<file path="src/rtl/write_back_arbiter.sv">
// Write-back arbiter: one holding slot per result source, round-robin
// grant into a single registered register-file write port.
//
// Ports:
//   clk, rst_n           - clock, synchronous active-low reset
//   src_valid/src_ready  - per-source handshake
//   src_rd/src_data      - per-source destination index and result (packed)
//   src_is_link          - result is a PC; LINK_OFFSET is added at grant
//   flush                - drop every buffered, unwritten result
//   rf_we/rf_waddr/rf_wdata - registered register-file write port
//   busy                 - any holding slot occupied
module write_back_arbiter #(
   parameter int NUM_SRC     = 3,
   parameter int XLEN        = 32,
   parameter int REG_ADDR_W  = 5,
   parameter int LINK_OFFSET = 4
) (
   input  logic                          clk,
   input  logic                          rst_n,
   input  logic [NUM_SRC-1:0]            src_valid,
   output logic [NUM_SRC-1:0]            src_ready,
   input  logic [NUM_SRC*REG_ADDR_W-1:0] src_rd,
   input  logic [NUM_SRC*XLEN-1:0]       src_data,
   input  logic [NUM_SRC-1:0]            src_is_link,
   input  logic                          flush,
   output logic                          rf_we,
   output logic [REG_ADDR_W-1:0]         rf_waddr,
   output logic [XLEN-1:0]               rf_wdata,
   output logic                          busy
);

   localparam int PTR_W = $clog2(NUM_SRC);

   logic [NUM_SRC-1:0]                 slot_valid_q, slot_valid_d;
   logic [NUM_SRC-1:0][REG_ADDR_W-1:0] slot_rd_q, slot_rd_d;
   logic [NUM_SRC-1:0][XLEN-1:0]       slot_data_q, slot_data_d;
   logic [NUM_SRC-1:0]                 slot_link_q, slot_link_d;
   logic [PTR_W-1:0]                   ptr_q, ptr_d;
   logic                               rf_we_q, rf_we_d;
   logic [REG_ADDR_W-1:0]              rf_waddr_q, rf_waddr_d;
   logic [XLEN-1:0]                    rf_wdata_q, rf_wdata_d;

   logic [NUM_SRC-1:0]    gnt;
   logic                  gnt_any;
   logic [PTR_W-1:0]      gidx;
   logic [NUM_SRC-1:0]    hs;
   logic [REG_ADDR_W-1:0] sel_rd;
   logic [XLEN-1:0]       sel_data;
   logic                  sel_link;

   // (p + k) mod NUM_SRC, with p < NUM_SRC and k <= NUM_SRC
   function automatic logic [PTR_W-1:0] rr_idx(
      input logic [PTR_W-1:0] p,
      input int               k
   );
      int s;
      s = int'(p) + k;
      if (s >= NUM_SRC) s = s - NUM_SRC;
      return PTR_W'(s);
   endfunction

   // First valid slot at or after ptr, wrapping; nothing during flush
   always_comb begin
      gnt_any = 1'b0;
      gidx    = '0;
      for (int k = 0; k < NUM_SRC; k++) begin
         if (!gnt_any && slot_valid_q[rr_idx(ptr_q, k)]) begin
            gnt_any = 1'b1;
            gidx    = rr_idx(ptr_q, k);
         end
      end
      if (flush) gnt_any = 1'b0;
   end

   always_comb begin
      gnt      = '0;
      sel_rd   = '0;
      sel_data = '0;
      sel_link = 1'b0;
      for (int i = 0; i < NUM_SRC; i++) begin
         gnt[i] = gnt_any && (gidx == PTR_W'(i));
         if (gnt[i]) begin
            sel_rd   = slot_rd_q[i];
            sel_data = slot_data_q[i];
            sel_link = slot_link_q[i];
         end
      end
   end

   // A slot being drained this cycle can accept its replacement
   assign src_ready = flush ? '0 : (~slot_valid_q | gnt);
   assign hs        = src_valid & src_ready;

   always_comb begin
      slot_valid_d = slot_valid_q;
      slot_rd_d    = slot_rd_q;
      slot_data_d  = slot_data_q;
      slot_link_d  = slot_link_q;
      ptr_d        = ptr_q;
      rf_we_d      = 1'b0;
      rf_waddr_d   = rf_waddr_q;
      rf_wdata_d   = rf_wdata_q;
      if (flush) begin
         slot_valid_d = '0;
         ptr_d        = '0;
      end else begin
         for (int i = 0; i < NUM_SRC; i++) begin
            if (hs[i]) begin
               slot_valid_d[i] = 1'b1;
               slot_rd_d[i]    = src_rd[i*REG_ADDR_W +: REG_ADDR_W];
               slot_data_d[i]  = src_data[i*XLEN +: XLEN];
               slot_link_d[i]  = src_is_link[i];
            end else if (gnt[i]) begin
               slot_valid_d[i] = 1'b0;
            end
         end
         if (gnt_any) begin
            ptr_d      = rr_idx(gidx, 1);
            // x0 writes are consumed but never reach the register file
            rf_we_d    = (sel_rd != '0);
            rf_waddr_d = sel_rd;
            rf_wdata_d = sel_link ? sel_data + XLEN'(LINK_OFFSET)
                                  : sel_data;
         end
      end
   end

   always_ff @(posedge clk) begin
      if (!rst_n) begin
         slot_valid_q <= '0;
         ptr_q        <= '0;
         rf_we_q      <= 1'b0;
         rf_waddr_q   <= '0;
         rf_wdata_q   <= '0;
      end else begin
         slot_valid_q <= slot_valid_d;
         ptr_q        <= ptr_d;
         rf_we_q      <= rf_we_d;
         rf_waddr_q   <= rf_waddr_d;
         rf_wdata_q   <= rf_wdata_d;
      end
   end

   // Payload needs no reset: it is only observed behind a valid bit
   always_ff @(posedge clk) begin
      slot_rd_q   <= slot_rd_d;
      slot_data_q <= slot_data_d;
      slot_link_q <= slot_link_d;
   end

   assign rf_we    = rf_we_q;
   assign rf_waddr = rf_waddr_q;
   assign rf_wdata = rf_wdata_q;
   assign busy     = |slot_valid_q;

endmodule

</file>
<file path="config.mk">
export PLATFORM = asap7
export DESIGN_NAME = write_back_arbiter
export DESIGN_NICKNAME = d
export VERILOG_FILES = /design/src/rtl/write_back_arbiter.sv
export SDC_FILE = /design/constraint.sdc
export NUM_CORES = 1
export LEC_CHECK = 0
export BUFFER_PORTS_ARGS = -buffer_cell BUFx2_ASAP7_75t_R
export CORE_ASPECT_RATIO = 0.5
export CORE_UTILIZATION = 50
export CORNER = TC
export CTS_CLUSTER_SIZE = 24
export DETAILED_ROUTE_END_ITERATION = 8
export PLACE_DENSITY = 0.84
export SLEW_MARGIN = 20
export SYNTH_ARGS = -nofsm -noshare
export SYNTH_HDL_FRONTEND = slang
export SYNTH_SLANG_ARGS = --single-unit
export TNS_END_PERCENT = 5
</file>
<file path="constraint.sdc">
# times in ps, capacitances in fF
create_clock -name clk -period 571 [get_ports clk]
set_input_delay 57.1 -clock clk [delete_from_list [all_inputs] [get_ports clk]]
set_output_delay 57.1 -clock clk [all_outputs]
set_load 1 [all_outputs]
</file>
* Word-level counts from Yosys, hierarchy flattened *
Index checks and enable logic that the tools add are counted.

word-level totals
  flip-flop bits (word level) = 157
  output and inout bits = 42

operators by class
  $add $sub $neg = 8
  $lt $le $gt $ge = 7
  eq/ne operators = 2
  mux-type cells = 34
  bitwise gates (word level) = 6
  reduce and logical (&&, ||, !) cells = 19

operators by type and width
  operator               count
  $mux 32                4
  $add 32x3->32 const B  1
  $mux 1                 16
  $mux 5                 3
  $mux 2                 7
  $ge 3x2->1 const B     3
  $lt 2x3->1 const B     3
  $reduce_and 2->1       4
  $sub 2x2->2 const B    4
  $add 2x1->3 const B    2
  $bmux 1 s2             3
  $reduce_bool 2->1      3
  $reduce_or 3->1        2
  $logic_and 1x1->1      5
  $reduce_bool 5->1      1
  $add 2x2->3 const B    1
  $and 3x3->3            1
  $mux 3                 1
  $not 1->1              3
  $not 3->3              1
  $or 3x3->3             1
  $eq 2x1->1 const B     1
  $eq 2x2->1 const B     1
  $ge 2x2->1 const B     1
  other kinds (3)        4

* Longest topological paths before layout *
Gate-level depths: netlist of run 1.

  depth in word-level cells = 18
  gate-level depth with buffers = 12
  mapped depth without buffers = 9

* Least setup slack after synthesis of run 1 *
OpenSTA, ideal clock, no wires.

  path kind = register to register
  from = register slot_valid_q[2]
  to = register rf_wdata_q[27], in the netlist rf_wdata[27]
  arrival time = 412.1 ps
  path slack = 139.1 ps
  stages on the path, launching flop included = 13
  clock period less this slack = 431.9 ps
  cells stage by stage = DFFHQNx1 NOR2x1 OA21x2 OR4x1 BUFx6f BUFx12f OAI22x1 AO22x2 AND5x2 AND3x4 BUFx4f AND4x1 OA31x2

on the way
  longest elaborated chain between the ends = 16
  elaborated cells between the ends (all ways) = 32

RTL lines
  element                                    line    RTL
  start: declaration                         34      logic [NUM_SRC-1:0] slot_valid_q, slot_valid_d;
  start signal: assignment                   136     slot_valid_q <= slot_valid_d;
  $bmux 1 s2                                 67      if (!gnt_any && slot_valid_q[rr_idx(ptr_q, k)]) begin
  $mux 1 (implied by the code)               67
  $mux 1                                     67
  $logic_not 1->1                            67
  $logic_and 1x1->1                          67
  $mux 1                                     67
  $logic_not 1->1                            67
  $logic_and 1x1->1                          67
  $mux 1 or $mux 2 (tied branches)           67
  $mux 1 or $logic_not 2->1 (tied branches)  72, 81
  $logic_and 1x1->1                          81      gnt[i] = gnt_any && (gidx == PTR_W'(i));
  $mux 32 (3 in series)                      82      if (gnt[i]) begin
  $add 32x3->32                              122     rf_wdata_d = sel_link ? sel_data + XLEN'(LINK_OFFSET)
  $mux 32                                    122
  end signal: assignment                     140     rf_wdata_q <= rf_wdata_d;
  end: declaration                           41      logic [XLEN-1:0] rf_wdata_q, rf_wdata_d;

Parallel ways exist; a longest one is shown, timed or not. The select of a mux whose other input is x is not followed.
A chain may end at the register's enable or synchronous reset.

* Worst setup path in the final report of run 1 *
  from = register slot_valid_q[2]
  to = register rf_wdata_q[25], in the netlist rf_wdata[25]

The elaborated chain is that of the path after synthesis.

==> results of run 1 <==
-- state kept, by name, indices dropped and copies added (netlist names) --
| register | flops |
|---|---|
| rf_waddr | 5 |
| rf_we | 1 |
| slot_valid_q | 3 |
| slot_link_q | 3 |
| ptr_q | 2 |
| slot_data_q | 96 |
| rf_wdata | 32 |
| slot_rd_q | 15 |
-- worst reg2reg max path: cells and delay by family, from the launching register on --
| family | cells | stage delay [ps] |
|---|---|---|
| AND/OR/NAND/NOR | 6 | 329 |
| AO/OA/AOI/OAI | 3 | 100 |
| flip-flops | 1 | 74 |
-- cells in the final DEF, fill, tap and decap left out, drive strengths merged, types with 5 or more instances in the layout --
cell type  count
OR4            7
AND3          22
AOI22         12
BUF          313
AND4           6
OA22          33
AO21         123
AND5           5
AND2          33
AO32           5
INV           59
NAND2         18
NOR2         129
OR3           28
OAI21         10
DFFHQN       157
XNOR2         14
OA211         13
OA31           7
OA21          31
AO22           5
OR2            7
-- kinds of logic (layout without fill, tap and decap cells) --
logic type      after synthesis  in the layout  share of synthesized area (%)
flops                       157            157                           42.5
compound gates              253            253                           26.1
simple gates                263            263                           22.4
xor+xnor                     18             18                           2.70
buf+inv                     107            376                           6.24
-- per-stage QoR --
stage / total power, mW / setup WS [ps] / std cells / hold WS (ps) / util, %
after floorplan: 0.541 / 139 / 798 / 65.3 / -
after global placement: 0.572 / 72.5 / 995 / 69.3 / 55.8
after detailed placement: 0.573 / 61.3 / 995 / 69.5 / 55.8
after CTS: 0.917 / 61.0 / 1143 / 6.98 / 63.1
after global routing: 0.938 / 43.8 / 1143 / 4.56 / 63.1
final: 0.917 / 54.0 / 1143 / 9.18 / 63.1
-- area by class of cell --
type / instances / area share, %
inverter: 54 / 1.78
clock buffer: 23 / 3.82
clock inverter: 9 / 1.33
multi-input combinational: 534 / 41.2
sequential: 157 / 34.2
tap: 76 / 1.66
timing repair buffer: 290 / 16.0
-- where the power goes --
part | internal, mW | switching, mW
Sequential | 0.388 | 0.0323
Clock | 0.198 | 0.140
Combinational | 0.0891 | 0.0682
Total | 0.676 | 0.241
-- routing by layer --
layer,global-route usage [%],vias to the layer above
M1,-,3260
M2,24.4,4343
M3,20.9,537
M4,2.93,149
M5,4.14,0
M6,0,0
M7,0,-
-- final timing paths --
path / start / endpoint / cells after the start
setup / recovery: slot_valid_q[2]$_SDFFE_PP0P_ / rf_wdata[25]$_SDFFE_PN0P_ / 9
hold / removal: src_data[62] / slot_data_q[62]$_DFFE_PP_ / 3
setup reg to reg: slot_valid_q[2]$_SDFFE_PP0P_ / rf_wdata[25]$_SDFFE_PN0P_ / 9
hold reg to reg: rf_wdata[16]$_SDFFE_PN0P_ / rf_wdata[16]$_SDFFE_PN0P_ / 2
-- what timing repair did --
action | CTS | global route
endpoints found under the hold margin | 116 | 0
gates resized for setup | 0 | 0
hold buffers | 116 | 0
setup buffers | 0 | 0
==> summary.txt, run 1 <==
Net Count, Synth -> 918
GRT Util Overall -> 10.7%
Largest net degree at the start of global routing -> 77
Ant. Diodes -> 0
Post-route DRC -> 0
# setup viols final -> 0
Status -> complete, no violations
Setup Skew -> 6.23 ps
Fmax achieved -> 1.93 GHz
Primary FF master, synth -> DFFHQNx1
Routed WL -> 2.43 mm
Type of the worst setup path -> flip-flop to flip-flop
Fin Setup TNS -> 0 ps
Initial core utilization -> 50.7%
Global-route wire length before repair -> 3.83 mm
Cells after synthesis -> 798
DRT iter0 DRCs -> 239
Ranking of synthesized cells by area -> DFFHQNx1, NOR2x1, AO21x1
Top cells by count, synth -> DFFHQNx1, NOR2x1, AO21x1
Share of cells above drive strength 1 -> 44.2%
Async SR Flop Fraction -> 0%
Via/cell ratio -> 7.25
Num CTS Buffers -> 17
Tcrit/Tclk final -> 90.5%
FP Rows -> 38
Unrepaired setup endpoints after global routing -> false
Die height -> 12.4 um
CTS Buffer Depth -> 2
Die area -> 282 sq um
Reg area -> 45.8 sq um
Most frequent cell after synthesis -> DFFHQNx1
CP bufs+invs -> 0
M4 routed WL -> 250 um
CTS Sinks -> 157
FF+latch count, synth -> 157
Post-synth top area share -> 42.5%
Syn. warnings -> 1
Gpl congestion -> 0.570
Crit path max fanout -> 22
IR drop worst, VDD -> 0.00298 V
Crit-path max cell delay -> 97 ps
Clock transition at the registers of the reported paths -> 18 ps
Count of different cell masters after synthesis -> 43
Uppermost layer routed -> M5
Final number of hold-violating endpoints -> 0
Top delay family on crit path -> simple AND/OR/NAND/NOR gates
Tightest Pin Transition -> 170 ps
Post-route ant nets -> 0
M2 WL -> 923 um
GRT overflow -> 0
Register area share after synthesis -> 42.5%
Crit. End Element -> flip-flop
Routed vias -> 8289
Fill count -> 1016
Register-to-register setup slack -> 54 ps
TritonRoute pass-1 iters -> 4
Critical Path RT -> 642 ps
Final slew viol count -> 0
Area of the multi-input gates -> 55.1 sq um
Placeable core area -> 212 sq um
Vias in the first global route -> 8107
Mapped cell area -> 108 sq um
Nets -> 1174
Slowest cell on crit path -> OR4x1
Wire length per cell -> 2.13 um
Worst hold path class -> primary input to flip-flop
PwrDens -> 6850 nW/um^2
# IOs -> 162
CP Cell Sequence -> NOR2x1, OA21x2, OR4x1, OR2x2, AO32x1, OR5x1, OR4x2, NOR3x1, OA31x2
Clock Latency Late Sink -> 85 ps
Synth-to-Final Area Change -> 24.4%
Post-DP HPWL -> 1.74 mm
Length of routed M3 wiring -> 1.11 mm
Startpoint types -> flip-flop
Root Driver -> BUFx4
Placed standard-cell area -> 119 sq um
CTS tree -> done
Die span in x -> 22.8 um
PortBufs -> 161
LEAKAGE -> 119 nW
Crit path time final -> 517 ps
Synth Area per Inst -> 0.135 sq um
Relative slew slack -> 46.9%
Max Cap Violations -> 0
Htree depth -> 4
Dominant cell type by area after synthesis -> DFFHQNx1
Final Cell Area -> 134 sq um
Crit path arrival time -> 588 ps
No activity file was read; power rests on OpenSTA's default activity.
==> run 2: changes to the inputs <==
- clock period: 571 -> 590 ps (I/O delays scaled with it)
==> summary.txt, run 2 (synthesis results as in run 1) <==
Status -> complete, no violations
Routed WL -> 2.45 mm (+0.99%)
CTS Sinks -> 157 (unchanged)
GRT Util Overall -> 10.7% (+0.057 points)
Global-route wire length before repair -> 3.82 mm (-0.31%)
TritonRoute pass-1 iters -> 4 (unchanged)
Clock transition at the registers of the reported paths -> 18 ps (about the same)
Initial core utilization -> 50.7% (unchanged)
Leading cell type in the layout, fill and taps excluded -> BUFx2
Top delay family on crit path -> simple AND/OR/NAND/NOR gates
GRT overflow -> 0 (unchanged)
Crit path time final -> 516 ps (-0.977 ps)
Vias in the first global route -> 7990 (-1.4%)
Final number of hold-violating endpoints -> 0 (unchanged)
Fmax achieved -> 1.94 GHz (+0.19%)
CP bufs+invs -> 0 (unchanged)
Reg area -> 45.8 sq um (unchanged)
Worst hold path class -> primary input to flip-flop
Max FFs per register -> 96 (unchanged)
IR drop worst, VDD -> 0.00269 V (-9.7%)
Nets -> 1172 (-0.17%)
Die area -> 282 sq um (unchanged)
Fin Setup TNS -> 0 ps (unchanged)
Ant. Diodes -> 0 (unchanged)
Placeable core area -> 212 sq um (unchanged)
Post-route DRC -> 0 (unchanged)
Fill count -> 1063 (+4.6%)
Htree depth -> 4 (unchanged)
CP Cell Sequence -> NOR2x1, OA21x2, OR4x1, OR2x2, AO32x1, OR5x1, OR4x2, NOR3x1, OA31x2
Crit-path max cell delay -> 92 ps (-5 ps)
Tot Pwr -> 0.878 mW (-4.2%)
DRT iter0 DRCs -> 149 (-38%)
CTS tree -> done
Gpl congestion -> 0.590 (+3.6%)
Setup Skew -> 5.72 ps (-0.513 ps)
Max Cap Violations -> 0 (unchanged)
Die height -> 12.4 um (unchanged)
Final slew viol count -> 0 (unchanged)
PortBufs -> 161 (unchanged)
Type of the worst setup path -> flip-flop to flip-flop
Post-route ant nets -> 0 (unchanged)
Root Driver -> BUFx4
Tightest Pin Transition -> 182 ps (+12.5 ps)
Most flops, register -> slot_data_q
Routed vias -> 8200 (-1.1%)
Critical Path RT -> 660 ps (+18 ps)
M4 routed WL -> 204 um (-18%)
Via/cell ratio -> 7.19 (-0.81%)
Tcrit/Tclk final -> 87.5% (-3.1 points)
Wire length per cell -> 2.15 um (+1.3%)
CTS Buffer Depth -> 2 (unchanged)
Final Cell Area -> 133 sq um (-0.71%)
Most frequent cells in the layout -> BUFx2, DFFHQNx1, NOR2x1
Final core occ -> 62.6% (-0.45 points)
Die span in x -> 22.8 um (unchanged)
Share of cells above drive strength 1 -> 44.1% (-0.16 points)
Placed standard-cell area -> 118 sq um (about the same)
Clock Latency Late Sink -> 85 ps (about the same)
FP Rows -> 38 (unchanged)
Unrepaired setup endpoints after global routing -> false
Crit. End Element -> flip-flop
LEAKAGE -> 119 nW (-0.40%)
PwrDens -> 6610 nW/um^2 (-3.5%)
M2 WL -> 950 um (+2.9%)
Length of routed M3 wiring -> 1.14 mm (+2.9%)
# IOs -> 162 (unchanged)
Crit path arrival time -> 586 ps (-2 ps)
Relative slew slack -> 43.0% (-3.9 points)
Num CTS Buffers -> 17 (unchanged)
Slowest cell on crit path -> OR4x1
Largest net degree at the start of global routing -> 57 (-26%)
Startpoint types -> flip-flop
Crit path max fanout -> 22 (unchanged)
Post-DP HPWL -> 1.76 mm (+1.5%)
Area of the multi-input gates -> 55.1 sq um (unchanged)
# setup viols final -> 0 (unchanged)
Setup Fix Bufs, Post-CTS -> 0 (unchanged)
Synth-to-Final Area Change -> 23.5%
run 2: cell types whose count changed in the layout (fill, tap and decap cells not counted):
cell	change
CKINVDCx6p67	+1
BUFx4f	+1
BUFx2	+1
BUFx6f	-1
CKINVDCx5p33	-4
BUFx3	-2
INVx6	+1
run 2: metrics by stage:
| step | worst slack, ps | hold WS [ps] | cells |
|---|---|---|---|
| 2_1_floorplan | 158 | 67.2 | 798 |
| 3_3_place_gp | 94.3 | 69.0 | 993 |
| 3_5_place_dp | 79.8 | 70.0 | 993 |
| 4_1_cts | 79.3 | 8.45 | 1140 |
| 5_1_grt | 66.0 | 5.18 | 1140 |
| 6_report | 74.0 | 10.8 | 1140 |
run 2: cell type report:
| class | instances | area share (%) |
|---|---|---|
| Sequential cell | 157 | 34.4 |
| Timing Repair Buffer | 288 | 16.0 |
| Inverter | 54 | 1.79 |
| Multi-Input combinational cell | 534 | 41.5 |
| Tap cell | 76 | 1.67 |
| Clock buffer | 24 | 3.84 |
| Clock inverter | 7 | 0.724 |
run 2: path summary, 6_finish.rpt:
| kind | endpoint | slack, ps | start | cells after the start |
|---|---|---|---|---|
| max | rf_wdata[25]$_SDFFE_PN0P_ | 74 | slot_valid_q[2]$_SDFFE_PP0P_ | 9 |
| min | slot_data_q[86]$_DFFE_PP_ | 11 | src_data[86] | 3 |
| min reg2reg | rf_wdata[16]$_SDFFE_PN0P_ | 69 | rf_wdata[16]$_SDFFE_PN0P_ | 2 |
| max reg2reg | rf_wdata[25]$_SDFFE_PN0P_ | 74 | slot_valid_q[2]$_SDFFE_PP0P_ | 9 |
run 2: worst reg2reg max path: stages, from the launching register on:
cell and delay [ps]:
DFFHQNx1 74, NOR2x1 22, OA21x2 31, OR4x1 92, OR2x2 53, AO32x1 41
OR5x1 71, OR4x2 68, NOR3x1 20, OA31x2 30
run 2: what timing repair did:
item	4_1_cts	5_1_grt
resized for setup	0	0
hold endpoints to repair	116	0
hold buffers	116	0
run 2: routing by layer:
layer | vias up | track usage [%] | share of wire [%]
M1 | 3255 | - | -
M2 | 4283 | 23.5 | 39
M6 | 0 | 0 | 0
M7 | - | 0 | 0
M4 | 157 | 2.97 | 8.3
M5 | 0 | 4.67 | 6.4
M3 | 505 | 21.4 | 47
run 2: report_power, final:
group / total (mW) / switching, mW / internal, mW
logic: 0.152 / 0.0656 / 0.0861
clock network: 0.318 / 0.130 / 0.188
registers: 0.409 / 0.0324 / 0.376
==> run 3: changes to the inputs <==
- PLACE_DENSITY: 0.84 -> unset
- PLACE_DENSITY_LB_ADDON: unset -> 0.05
==> summary.txt, run 3 (synthesis results as in run 1) <==
Nets -> 1172 (unchanged)
Tot Pwr -> 0.897 mW (+2.2%)
Most flops, register -> slot_data_q
DRT iter0 DRCs -> 192 (+29%)
Clock power share -> 37.6% (+1.4 points)
Placeable core area -> 212 sq um (unchanged)
Die height -> 12.4 um (unchanged)
Internal power -> 0.677 mW (+4.2%)
Status -> complete, no violations
CTS tree -> done
Critical Path RT -> 668 ps (+8 ps)
Relative slew slack -> 39.9% (-3.1 points)
Max FFs per register -> 96 (unchanged)
Routed WL -> 2.46 mm (+0.24%)
Leading cell type in the layout, fill and taps excluded -> BUFx2
Crit path max fanout -> 60 (+170%)
Max Cap Violations -> 0 (unchanged)
Setup Fix Bufs, Post-CTS -> 0 (unchanged)
Final number of hold-violating endpoints -> 0 (unchanged)
Sw Share -> 24.5% (-1.5 points)
Die area -> 282 sq um (unchanged)
Pre-CTS setup slack -> 79.0 ps (-0.829 ps)
Crit. End Element -> flip-flop
# IOs -> 162 (unchanged)
TritonRoute pass-1 iters -> 4 (unchanged)
Post-CTS sizing -> 0 (unchanged)
Die span in x -> 22.8 um (unchanged)
IR drop worst, VDD -> 0.00321 V (+19%)
Post-route DRC -> 0 (unchanged)
GRT Util Overall -> 11.0% (+0.27 points)
Largest net degree at the start of global routing -> 61 (+7.0%)
Global-route wire length before repair -> 3.84 mm (+0.52%)
Wire length per cell -> 2.16 um (+0.16%)
Synth-to-Final Area Change -> 23.7%
Root Driver -> BUFx4
LEAKAGE -> 120 nW (+0.71%)
Clock Latency Late Sink -> 87 ps (+2 ps)
Crit path time final -> 517 ps (+0.669 ps)
Tcrit/Tclk final -> 87.6% (+0.11 points)
Fin Setup TNS -> 0 ps (unchanged)
Unrepaired setup endpoints after global routing -> false
Htree depth -> 4 (unchanged)
Startpoint types -> flip-flop
# setup viols final -> 0 (unchanged)
Via/cell ratio -> 7.11 (-1.1%)
Setup Skew -> 6.49 ps (+0.778 ps)
Register share of total power -> 45.6% (-0.9 points)
Tightest Pin Transition -> 192 ps (+9.86 ps)
Post-route ant nets -> 0 (unchanged)
CTS Buffer Depth -> 2 (unchanged)
PortBufs -> 161 (unchanged)
GRT overflow -> 0 (unchanged)
Crit path arrival time -> 595 ps (+9 ps)
PnR worst setup slack -> 73.4 ps (-0.669 ps)
Ant. Diodes -> 0 (unchanged)
Share of cells above drive strength 1 -> 44.1% (+0.053 points)
Initial core utilization -> 50.7% (unchanged)
Num CTS Buffers -> 17 (unchanged)
CTS Sinks -> 157 (unchanged)
Routed vias -> 8115 (-1.0%)
Clock transition at the registers of the reported paths -> 16 ps (-2 ps)
Post-DP HPWL -> 1.77 mm (+0.24%)
Worst hold path class -> primary input to flip-flop
Vias in the first global route -> 7785 (-2.6%)
Fmax achieved -> 1.94 GHz (-0.13%)
FP Rows -> 38 (unchanged)
Final slew viol count -> 0 (unchanged)
Most frequent cells in the layout -> BUFx2, DFFHQNx1, NOR2x1
Type of the worst setup path -> flip-flop to flip-flop
PwrDens -> 6730 nW/um^2 (+1.9%)
Gpl congestion -> 0.564 (-4.5%)
Sw power -> 0.220 mW (-3.8%)
Combinational group share of total power -> 16.8% (-0.5 points)
[run 3: cell count changes in the layout (fill, tap and decap cells not counted), sizes merged]
| cell | previous run | this run |
|---|---|---|
| BUF | 312 | 316 |
| INV | 60 | 58 |
| CKINVDC | 1 | 0 |
[run 3: timing repair]
| item | 4_1_cts | 5_1_grt |
|---|---|---|
| setup endpoints to repair | 0 | 0 |
| endpoints found under the hold margin | 116 | 0 |
| hold buffers | 116 | 0 |
[run 3: per-stage QoR]
step                instances  cell area, sq um  hold slack (ps)  util (%)
global placement          993               118             69.4      55.8
CTS                      1141               133             4.94      62.8
floorplan                 798               108             67.2         -
global route             1141               133             1.52      62.8
detailed placement        993               118             70.4      55.8
finish                   1141               133             8.84      62.8
[run 3: routing by layer]
layer	wire [um]	vias to the layer above	share of wire [%]	GRT usage, %
M1	-	3255	-	-
M6	0	0	0	0
M3	1110	447	45	21.1
M2	1050	4284	43	25.5
M4	202	129	8.2	3.99
M5	103	0	4.2	3.31
M7	0	-	0	0
[run 3: layout make-up]
class / count / area (sq um)
Multi-Input combinational cell: 534 / 55.1
Sequential cell: 157 / 45.8
Clock buffer: 28 / 6.01
Inverter: 54 / 2.38
Fill cell: 1191 / 79.0
Timing Repair Buffer: 288 / 21.4
Tap cell: 76 / 2.22
Clock inverter: 4 / 0.292
[run 3: worst max-delay path, stage by stage, from the launching register on]
cell and delay [ps]:
DFFHQNx1 74, NOR2x1 22, AND2x2 23, OR4x1 77, BUFx3 62, AOI21x1 25
AND2x2 54, BUFx10 46, NOR2x1 28, AO21x1 27
[run 3: worst paths after layout]
path | from | to | slack, ps | depth (start not counted)
setup / recovery | slot_valid_q[2]$_SDFFE_PP0P_ | slot_data_q[2]$_DFFE_PP_ | 73 | 9
hold / removal | src_rd[4] | slot_rd_q[4]$_DFFE_PP_ | 9 | 3
setup reg to reg | slot_valid_q[2]$_SDFFE_PP0P_ | slot_data_q[2]$_DFFE_PP_ | 73 | 9
hold reg to reg | rf_wdata[16]$_SDFFE_PN0P_ | rf_wdata[16]$_SDFFE_PN0P_ | 69 | 2
[run 3: power by group through the flow]
stage          Sequential, mW  Clock, mW  Combinational, mW
2_1_floorplan           0.412          0              0.111
3_3_place_gp            0.419          0              0.137
3_5_place_dp            0.418          0              0.138
4_1_cts                 0.409      0.340              0.151
5_1_grt                 0.411      0.351              0.159
6_report                0.409      0.337              0.151
